File: config.mk
export PLATFORM = ihp-sg13g2
export DESIGN_NAME = mac_unit
export DESIGN_NICKNAME = d
export VERILOG_FILES = /design/src/rtl/mac_pkg.sv /design/src/rtl/mac_digit_step.sv /design/src/rtl/mac_unit.sv
export SDC_FILE = /design/constraint.sdc
export NUM_CORES = 1
export LEC_CHECK = 0
export BUFFER_PORTS_ARGS = -buffer_cell sg13g2_buf_2
export CELL_PAD_IN_SITES_DETAIL_PLACEMENT = 1
export CELL_PAD_IN_SITES_GLOBAL_PLACEMENT = 1
export CORE_MARGIN = 30
export CORE_UTILIZATION = 49
export DETAILED_ROUTE_END_ITERATION = 12
export PLACE_DENSITY = 0.87
export SYNTH_ARGS = -nofsm -noshare
export SYNTH_HDL_FRONTEND = slang
export SYNTH_HIERARCHICAL = 1
export SYNTH_SLANG_ARGS = --single-unit
File: constraint.sdc
create_clock -name clk -period 5 [get_ports clk]
set_input_delay 1.25 -clock clk [delete_from_list [all_inputs] [get_ports clk]]
set_output_delay 1.25 -clock clk [all_outputs]
set_load 0.02 [all_outputs]
File: src/rtl/mac_pkg.sv
// Shared types and constants for the iterative multiply-accumulate unit.
// Holds the FSM state encoding, default widths and derived iteration count.
package mac_pkg;

    typedef enum logic [1:0] {
        IDLE = 2'd0,
        MUL  = 2'd1,
        ACC  = 2'd2
    } mac_state_t;

    localparam int MAC_WIDTH = 32;
    localparam int MAC_DIGIT = 4;
    localparam int ITER      = MAC_WIDTH / MAC_DIGIT;

    // Counter width for n iterations, never narrower than one bit.
    function automatic int cnt_bits(input int n);
        return (n > 1) ? $clog2(n) : 1;
    endfunction

endpackage

File: src/rtl/mac_digit_step.sv
// One radix-2^DIGIT multiply step: sum = partial + ((a << DIGIT*k) * digit k of b).
// Ports: partial/a/b operands (WIDTH), k digit index (KW), sum result (WIDTH).
module mac_digit_step #(
    parameter int WIDTH = 32,
    parameter int DIGIT = 4,
    parameter int KW    = 3
) (
    input  logic [WIDTH-1:0] partial,
    input  logic [WIDTH-1:0] a,
    input  logic [WIDTH-1:0] b,
    input  logic [KW-1:0]    k,
    output logic [WIDTH-1:0] sum
);

    logic [DIGIT-1:0] dig;
    logic [WIDTH-1:0] shifted;
    logic [WIDTH-1:0] product;

    assign dig     = b[k*DIGIT +: DIGIT];
    assign shifted = a << (k * DIGIT);
    // Everything is truncated to WIDTH: the result is defined modulo 2^WIDTH.
    assign product = shifted * WIDTH'(dig);
    assign sum     = partial + product;

endmodule

File: src/rtl/mac_unit.sv
// Iterative multiply-accumulate unit retiring DIGIT multiplier bits per cycle.
// Ports: clk, rst_n (sync, active-low), mac_start, acc_clr, op_a, op_b,
//        mac_out (accumulator), mac_control_mem (new-result pulse), mac_busy.
module mac_unit
    import mac_pkg::*;
#(
    parameter int WIDTH = MAC_WIDTH,
    parameter int DIGIT = MAC_DIGIT
) (
    input  logic             clk,
    input  logic             rst_n,
    input  logic             mac_start,
    input  logic             acc_clr,
    input  logic [WIDTH-1:0] op_a,
    input  logic [WIDTH-1:0] op_b,
    output logic [WIDTH-1:0] mac_out,
    output logic             mac_control_mem,
    output logic             mac_busy
);

    localparam int STEPS = WIDTH / DIGIT;
    localparam int CW    = cnt_bits(STEPS);

    if (WIDTH % DIGIT != 0) begin : g_bad_digit
        $error("mac_unit: WIDTH must be a multiple of DIGIT");
    end

    mac_state_t       state;
    logic [WIDTH-1:0] a_q;
    logic [WIDTH-1:0] b_q;
    logic [WIDTH-1:0] part;
    logic [WIDTH-1:0] acc;
    logic [WIDTH-1:0] step_sum;
    logic [CW-1:0]    cnt;
    logic             clr_q;

    mac_digit_step #(
        .WIDTH (WIDTH),
        .DIGIT (DIGIT),
        .KW    (CW)
    ) u_step (
        .partial (part),
        .a       (a_q),
        .b       (b_q),
        .k       (cnt),
        .sum     (step_sum)
    );

    assign mac_out = acc;

    always_ff @(posedge clk) begin
        if (!rst_n) begin
            state           <= IDLE;
            a_q             <= '0;
            b_q             <= '0;
            part            <= '0;
            acc             <= '0;
            cnt             <= '0;
            clr_q           <= 1'b0;
            mac_control_mem <= 1'b0;
            mac_busy        <= 1'b0;
        end else begin
            mac_control_mem <= 1'b0;
            unique case (state)
                IDLE: begin
                    if (mac_start) begin
                        a_q      <= op_a;
                        b_q      <= op_b;
                        part     <= '0;
                        cnt      <= '0;
                        clr_q    <= acc_clr;
                        mac_busy <= 1'b1;
                        state    <= MUL;
                    end else if (acc_clr) begin
                        acc <= '0;
                    end
                end
                MUL: begin
                    part <= step_sum;
                    cnt  <= cnt + 1'b1;
                    if (cnt == CW'(STEPS - 1)) begin
                        state <= ACC;
                    end
                end
                ACC: begin
                    // A clear requested with the start replaces the old total.
                    acc             <= clr_q ? part : acc + part;
                    mac_control_mem <= 1'b1;
                    mac_busy        <= 1'b0;
                    state           <= IDLE;
                end
                default: begin
                    state    <= IDLE;
                    mac_busy <= 1'b0;
                end
            endcase
        end
    end

endmodule

==> results.rst, run 1 <==
.. list-table::
   :header-rows: 1

   * - Metric
     - Value
   * - Total Wirelength
     - 73.1 mm
   * - Class of the most critical setup path
     - flip-flop to flip-flop
   * - Hold buffers post-CTS
     - 0
   * - Critical path peak fanout
     - 8
   * - Total Nets Final
     - 2593
   * - Later-pin clock latency in the skew report
     - 390 ps
   * - Hold WS
     - 300 ps
   * - Status
     - finished, violations left
   * - Max-cap violation count
     - 0
   * - Part of the Yosys area used for sequential elements
     - 23.0%
   * - Summed area of non-filler cells in the final layout
     - 31300 sq um
   * - TAP cells
     - 0
   * - Drc violations
     - 0
   * - Count of cell types in the netlist
     - 42
   * - Number of H-tree levels
     - 5
   * - Post-synthesis share of cell area spent on xor and xnor gates
     - 13.3%
   * - Max-slew headroom at the worst pin
     - 83.7%
   * - Power density over cell area
     - 109 nW/um^2
   * - Worst-case setup margin in the final layout
     - 355 ps
   * - TritonRoute pass-1 iters
     - 4
   * - X dimension of the die
     - 303 um
   * - Starting Density
     - 49.3%
   * - Post-route minimum period
     - 4640 ps
   * - Cell-internal power
     - 2.65 mW
   * - Part of the total power dissipated in sequential elements
     - 45.6%
   * - Total CTS buffers
     - 49
   * - Complex-gate fraction of the synthesized area
     - 20.5%
   * - Post-layout util
     - 53.2%
   * - Violations in the final reports
     - fanout limit
   * - Total cell area at the placement stage
     - 29500 sq um
   * - Post-route clock skew
     - 13.5 ps
   * - Most frequently used cell type in the post-synthesis netlist
     - sg13g2_nand2_1
   * - Max-slew violation count
     - 0
   * - Dominant combinational cell family by area after synthesis
     - simple AND/OR/NAND/NOR gates
   * - Measured slew at the worst slew-check pin
     - 410 ps
   * - Setup Viol. Count Final
     - 0
   * - Number of standard cells in the layout, taps in and fillers out
     - 2531
   * - Yosys Warn Count
     - 4
   * - Global-route wire length before repair
     - 113 mm
   * - Placeable core region
     - 58800 sq um
   * - CTS Buffer Depth
     - 3
   * - Synth Area per Inst
     - 12.6 sq um
   * - Kind of capture point of the worst setup path
     - flip-flop
   * - Arrival time at the worst endpoint
     - 4900 ps
   * - Share of cells above drive strength 1
     - 7.98%
   * - Routed length per placed instance
     - 28.9 um
   * - Final total negative setup slack
     - 0 ps
   * - IR Drop Worst-Case VDD
     - 9110 uV
   * - Post-placement cell count
     - 2448
   * - Largest net degree at the start of global routing
     - 17
   * - Post-synthesis share of cell area spent on and, or, nand and nor gates
     - 26.6%
   * - Sw Share
     - 22.3%
   * - Detailed Route Iter0 Violations
     - 1184
   * - Worst hold path class
     - flip-flop to flip-flop
   * - Tot GR Track Use
     - 10.1%
   * - Relative contribution of the clock network to total power
     - 41.5%
   * - Total power of the final layout
     - 3.41 mW
   * - HPWL reported at the end of detailed placement
     - 56.6 mm
   * - Combinational share of power
     - 12.9%
   * - Hold violation count in the final report
     - 0
   * - Required time of the critical path
     - 5260 ps
   * - Multiplexer share of the synthesized area
     - 6.10%
   * - Clock tree from TritonCTS
     - built
   * - RSZ-0062 raised after global routing
     - no
   * - Grt ovf
     - 0
   * - Height of the chip
     - 303 um
   * - Weighted congestion reported at the end of routability-driven placement
     - 0.533
   * - I/O pin total
     - 102
   * - Total clock sinks
     - 136
   * - Number of max-fanout violations in the final report
     - 1
   * - Antenna Cells
     - 0
   * - Cell count after synthesis
     - 2305
   * - Final Cycle Share
     - 92.9%
   * - Cell row count
     - 64
   * - Static leakage power
     - 1570 nW
   * - Flop and latch count out of synthesis
     - 136
   * - Library cell occupying the most area in the post-synthesis netlist
     - sg13g2_dfrbpq_1
   * - Area overhead of the layout relative to synthesis
     - 7.83%
   * - Pre-CTS WS
     - 378 ps
   * - Initial antenna violation count
     - 0
   * - Worst-path clk slew
     - 30 ps
   * - Summed instance area of the synthesized netlist
     - 29000 sq um
   * - Number of vias per cell
     - 6.58
   * - Die ar.
     - 92000 sq um
   * - Sw power
     - 0.759 mW
   * - Vias in the first global route
     - 16.6k
   * - Startpoint types
     - flip-flop
   * - Port Buf Inserts
     - 101
   * - Clock root buffer
     - sg13g2_buf_8
   * - Top_reg_cell synth
     - sg13g2_dfrbpq_1
   * - Cell types occupying the most area after synthesis
     - sg13g2_dfrbpq_1 23%, sg13g2_xnor2_1 9.1%, sg13g2_o21ai_1 7.0%, sg13g2_nand2_1 6.7%, sg13g2_a21oi_1 5.4%
   * - Post-detailed-route count of antenna-violating nets
     - 0
   * - Portion of synthesized cell area occupied by the leading cell type
     - 23.0%
   * - Cell types with the highest counts after synthesis
     - 268 x sg13g2_nand2_1, 225 x sg13g2_o21ai_1, 210 x sg13g2_nor2_1
   * - Routed vias
     - 16.6k
   * - Maximum clock rate
     - 215 MHz
## sequential cells by signal (all words and copies together) (netlist names)
signal           cells
mac_out             32
state                2
a_q                 32
part                32
mac_busy             1
cnt                  3
clr_q                1
b_q                 32
mac_control_mem      1
## logic make-up after synthesis
| kind of cell | after synthesis |
|---|---|
| multiplexers | 71 |
| AO/OA/AOI/OAI | 590 |
| other | 1 |
| AND/OR/NAND/NOR | 893 |
| XOR/XNOR | 265 |
| buffers and inverters | 349 |
| flip-flops | 136 |
## worst max-delay path, cell delays in order (launching register included)
cell and delay (ps):
sg13g2_dfrbpq_1 230, sg13g2_buf_1 180, sg13g2_buf_1 200, sg13g2_buf_1 230
sg13g2_buf_1 230, sg13g2_buf_2 200, sg13g2_mux4_1 150, sg13g2_nand2_1 80
sg13g2_a22oi_1 250, sg13g2_a22oi_1 140, sg13g2_a221oi_1 210, sg13g2_xor2_1 260
sg13g2_xor2_1 170, sg13g2_xnor2_1 240, sg13g2_inv_1 110, sg13g2_a221oi_1 270
sg13g2_a21oi_2 130, sg13g2_nor2_2 150, sg13g2_nor2_1 80, sg13g2_a221oi_1 110
sg13g2_o21ai_1 130, sg13g2_o21ai_1 220, sg13g2_and3_1 170, sg13g2_nor4_2 60
sg13g2_o21ai_1 50, sg13g2_nand4_1 110, sg13g2_a22oi_1 100, sg13g2_inv_1 40
## area by class of cell
class                   instances  area (sq um)
clock buffers                  49          1500
clock inverters                 8          43.5
fillers                      4413         27500
inverters                     105           577
multi-input cells            1819         19300
flip-flops and latches        136          6660
tie cells                     136           987
repair buffers                278          2210
## per-layer routing
layer	routed length [um]	track usage, %	up-vias
Metal4	4540	0.865	9
Metal2	36600	24.6	7744
Metal1	-	-	8250
Metal3	31900	15.7	643
Metal5	51	0	-
## power groups by stage
stage	clock network [mW]	logic, mW	registers, mW
floorplan	0	0.353	1.55
global placement	0	0.402	1.56
detailed placement	0	0.419	1.56
CTS	1.43	0.425	1.55
global route	1.49	0.477	1.56
finish	1.41	0.440	1.55
## final timing paths
check / from / end / slack [ps] / cells after the start
setup reg to reg: cnt[1] / part[31] / 360 / 27
setup / recovery: cnt[1] / part[31] / 360 / 27
hold reg to reg: mac_out[28] / mac_out[28] / 300 / 2
hold / removal: mac_out[28] / mac_out[28] / 300 / 2
## placed cells by master, fill, tap and decap left out, types with 62 or more instances in the layout
cell | Yosys | routed
sg13g2_nand2_1 | 268 | 268
sg13g2_o21ai_1 | 225 | 225
sg13g2_nor2_1 | 210 | 210
sg13g2_xnor2_1 | 182 | 182
sg13g2_a21oi_1 | 171 | 171
sg13g2_buf_1 | 153 | 170
sg13g2_dfrbpq_1 | 136 | 136
sg13g2_tiehi | 1 | 136
sg13g2_inv_1 | 102 | 110
sg13g2_buf_2 | 46 | 108
sg13g2_a22oi_1 | 103 | 103
sg13g2_xor2_1 | 83 | 83
sg13g2_nand2b_1 | 65 | 65
sg13g2_and2_1 | 62 | 62
## repair_timing
action,4_1_cts,5_1_grt
setup endpoints to repair,0,6
setup buffers,0,26
gates resized for setup,0,1
No activity file was read; power rests on OpenSTA's default activity.
==> inputs of run 2 (changes only) <==
- CORE_ASPECT_RATIO: unset -> 0.6
==> run 2 against run 1 <==
Against the previous run:
- largest power group is now clock
- worst hold slack better by 12 ps
- sequential cell count unchanged
- the run still ends with fanout limit unresolved
- clock skew up 3.7 ps
- highest routed layer unchanged
- maximum frequency down 2.2%
- non-clock buffer count down 10
- via count up 0.93%
==> results.rst, run 2 (synthesis gave the netlist of run 1 again) <==
.. list-table::
   :header-rows: 1

   * - Metric
     - Value
   * - Grt ovf
     - 0 (unchanged)
   * - Relative contribution of the clock network to total power
     - 49.4% (+7.9 points)
   * - Violations in the final reports
     - fanout limit
   * - Kind of capture point of the worst setup path
     - flip-flop
   * - Required time of the critical path
     - 5180 ps (-80 ps)
   * - TritonRoute pass-1 iters
     - 5 (+1)
   * - HPWL reported at the end of detailed placement
     - 60.2 mm (+6.3%)
   * - Worst-case setup margin in the final layout
     - 248 ps (-107 ps)
   * - Combinational share of power
     - 11.3% (-1.6 points)
   * - Vias in the first global route
     - 16.8k (+1.1%)
   * - I/O pin total
     - 102 (unchanged)
   * - Final Cycle Share
     - 95.0% (+2.1 points)
   * - Worst path max stage delay
     - 340 ps (+70 ps)
   * - Post-route clock skew
     - 17.2 ps (+3.73 ps)
   * - Sw Share
     - 21.3% (-0.99 points)
   * - Largest net degree at the start of global routing
     - 17 (unchanged)
   * - Weighted congestion reported at the end of routability-driven placement
     - 0.512 (-4.0%)
   * - Setup Viol. Count Final
     - 0 (unchanged)
   * - Worst-path clk slew
     - 20 ps (about the same)
   * - Measured slew at the worst slew-check pin
     - 518 ps (+108 ps)
   * - Detailed Route Iter0 Violations
     - 1189 (+0.42%)
   * - Max-slew violation count
     - 0 (unchanged)
   * - Routed vias
     - 16.8k (+0.93%)
   * - Clock tree from TritonCTS
     - built
   * - Starting Density
     - 49.9% (+0.60 points)
   * - Post-detailed-route count of antenna-violating nets
     - 0 (unchanged)
   * - Maximum clock rate
     - 210 MHz (-2.2%)
   * - Commonest cells after routing, fill and taps aside
     - 268 x sg13g2_nand2_1, 225 x sg13g2_o21ai_1, 210 x sg13g2_nor2_1
   * - Cell-internal power
     - 3.12 mW (+18%)
   * - Number of H-tree levels
     - 5 (unchanged)
   * - Hold violation count in the final report
     - 0 (unchanged)
   * - Max-slew headroom at the worst pin
     - 79.3% (-4.3 points)
   * - Post-route minimum period
     - 4750 ps (+107 ps)
   * - Critical path peak fanout
     - 8 (unchanged)
   * - Number of max-fanout violations in the final report
     - 1 (unchanged)
   * - Height of the chip
     - 248 um (-18%)
   * - Post-layout util
     - 55.0% (+1.8 points)
   * - Slack of the worst reg-to-reg path
     - 250 ps (-110 ps)
   * - Later-pin clock latency in the skew report
     - 310 ps (-80 ps)
   * - Startpoint types
     - flip-flop
   * - Port Buf Inserts
     - 101 (unchanged)
   * - Total clock sinks
     - 136 (unchanged)
   * - Share of cells above drive strength 1
     - 8.01% (+0.032 points)
   * - Hold WS
     - 313 ps (+12.5 ps)
   * - Number of vias per cell
     - 6.66 (+1.3%)
   * - Antenna Cells
     - 0 (unchanged)
   * - Arrival time at the worst endpoint
     - 4930 ps (+30 ps)
   * - IR Drop Worst-Case VDD
     - 4520 uV (-50%)
   * - Sw power
     - 0.843 mW (+11%)
   * - Max-cap violation count
     - 0 (unchanged)
   * - Fill cell total of the finished layout
     - 4321 (-2.1%)
   * - Worst hold path class
     - flip-flop to flip-flop
   * - Global-route wire length before repair
     - 118 mm (+5.2%)
   * - Hold buffers post-CTS
     - 0 (unchanged)
   * - Power density over cell area
     - 124 nW/um^2 (+14%)
   * - Clock root buffer
     - sg13g2_buf_16
   * - Routed length per placed instance
     - 30.6 um (+6.1%)
   * - Initial antenna violation count
     - 0 (unchanged)
   * - Die ar.
     - 92900 sq um (+1.0%)
   * - Total Wirelength
     - 77.2 mm (+5.7%)
   * - Most common cell after layout, fill and taps aside
     - sg13g2_nand2_1
   * - Tot GR Track Use
     - 10.6% (+0.55 points)
   * - Static leakage power
     - 1510 nW (-4.1%)
   * - Status
     - finished, violations left
   * - CTS Buffer Depth
     - 3 (unchanged)
   * - Pre-CTS WS
     - 253 ps (-125 ps)
   * - Cell row count
     - 49 (-23%)
   * - Area overhead of the layout relative to synthesis
     - 10.1%
   * - Number of standard cells in the layout, taps in and fillers out
     - 2521 (-0.40%)
   * - Total Nets Final
     - 2583 (-0.39%)
   * - Drc violations
     - 0 (unchanged)
   * - Post-placement cell count
     - 2451 (+0.12%)
   * - Part of the total power dissipated in sequential elements
     - 39.3% (-6.3 points)
   * - X dimension of the die
     - 374 um (+23%)
   * - Total CTS buffers
     - 49 (unchanged)
   * - Placeable core region
     - 58100 sq um (-1.2%)
   * - TAP cells
     - 0 (unchanged)
   * - Slowest library cell on the worst path
     - sg13g2_a22oi_1
   * - Class of the most critical setup path
     - flip-flop to flip-flop
[run 2: per-stage QoR]
step / power [mW] / TNS (ps) / area [sq um]
3_5_place_dp: 1.99 / 0 / 29500
2_1_floorplan: 1.90 / 0 / 30000
6_report: 3.96 / 0 / 31900
5_1_grt: 4.07 / -71.9 / 31900
3_3_place_gp: 1.97 / 0 / 29500
4_1_cts: 3.96 / 0 / 31800
[run 2: path summary, 6_finish.rpt]
kind                                  start           to  cells after the start
worst max-delay path                 cnt[1]     part[18]                     25
worst max register to register       cnt[1]     part[18]                     25
worst min register to register  mac_out[28]  mac_out[28]                      2
worst min-delay path            mac_out[28]  mac_out[28]                      2
[run 2: area by class of cell]
| cell class | count | area [sq um] | share of cell area (%) |
|---|---|---|---|
| multi-input combinational | 1819 | 19300 | 60.4 |
| sequential | 136 | 6660 | 20.9 |
| clock buffer | 49 | 2220 | 6.96 |
| timing repair buffer | 268 | 2150 | 6.73 |
| tie | 136 | 987 | 3.09 |
| inverter | 105 | 577 | 1.81 |
| clock inverter | 8 | 43.5 | 0.136 |
[run 2: what timing repair did]
action,in CTS,in global routing
setup buffers,0,13
gates resized for setup,0,0
setup endpoints to repair,0,5
[run 2: layer usage]
| layer | global-route usage [%] | wire length (um) |
|---|---|---|
| Metal3 | 16.4 | 32700 |
| Metal5 | 0.408 | 985 |
| Metal2 | 26.5 | 40300 |
| Metal4 | 0.150 | 3280 |
[run 2: critical path, delay by kind of cell (launching register included)]
kind                      cells  cell delay (ps)
buffers and inverters         4              630
AOI/OAI and AO/OA            14             2710
xor gates and xnor gates      1              120
DFF                           1              290
and+or+nand+nor               5              660
muxes                         1              200
[run 2: power by group through the flow]
stage	Sequential (mW)	Combinational, mW	Clock (mW)
2_1_floorplan	1.55	0.353	0
3_3_place_gp	1.56	0.408	0
3_5_place_dp	1.57	0.426	0
4_1_cts	1.56	0.433	1.97
5_1_grt	1.56	0.482	2.02
6_report	1.56	0.447	1.96
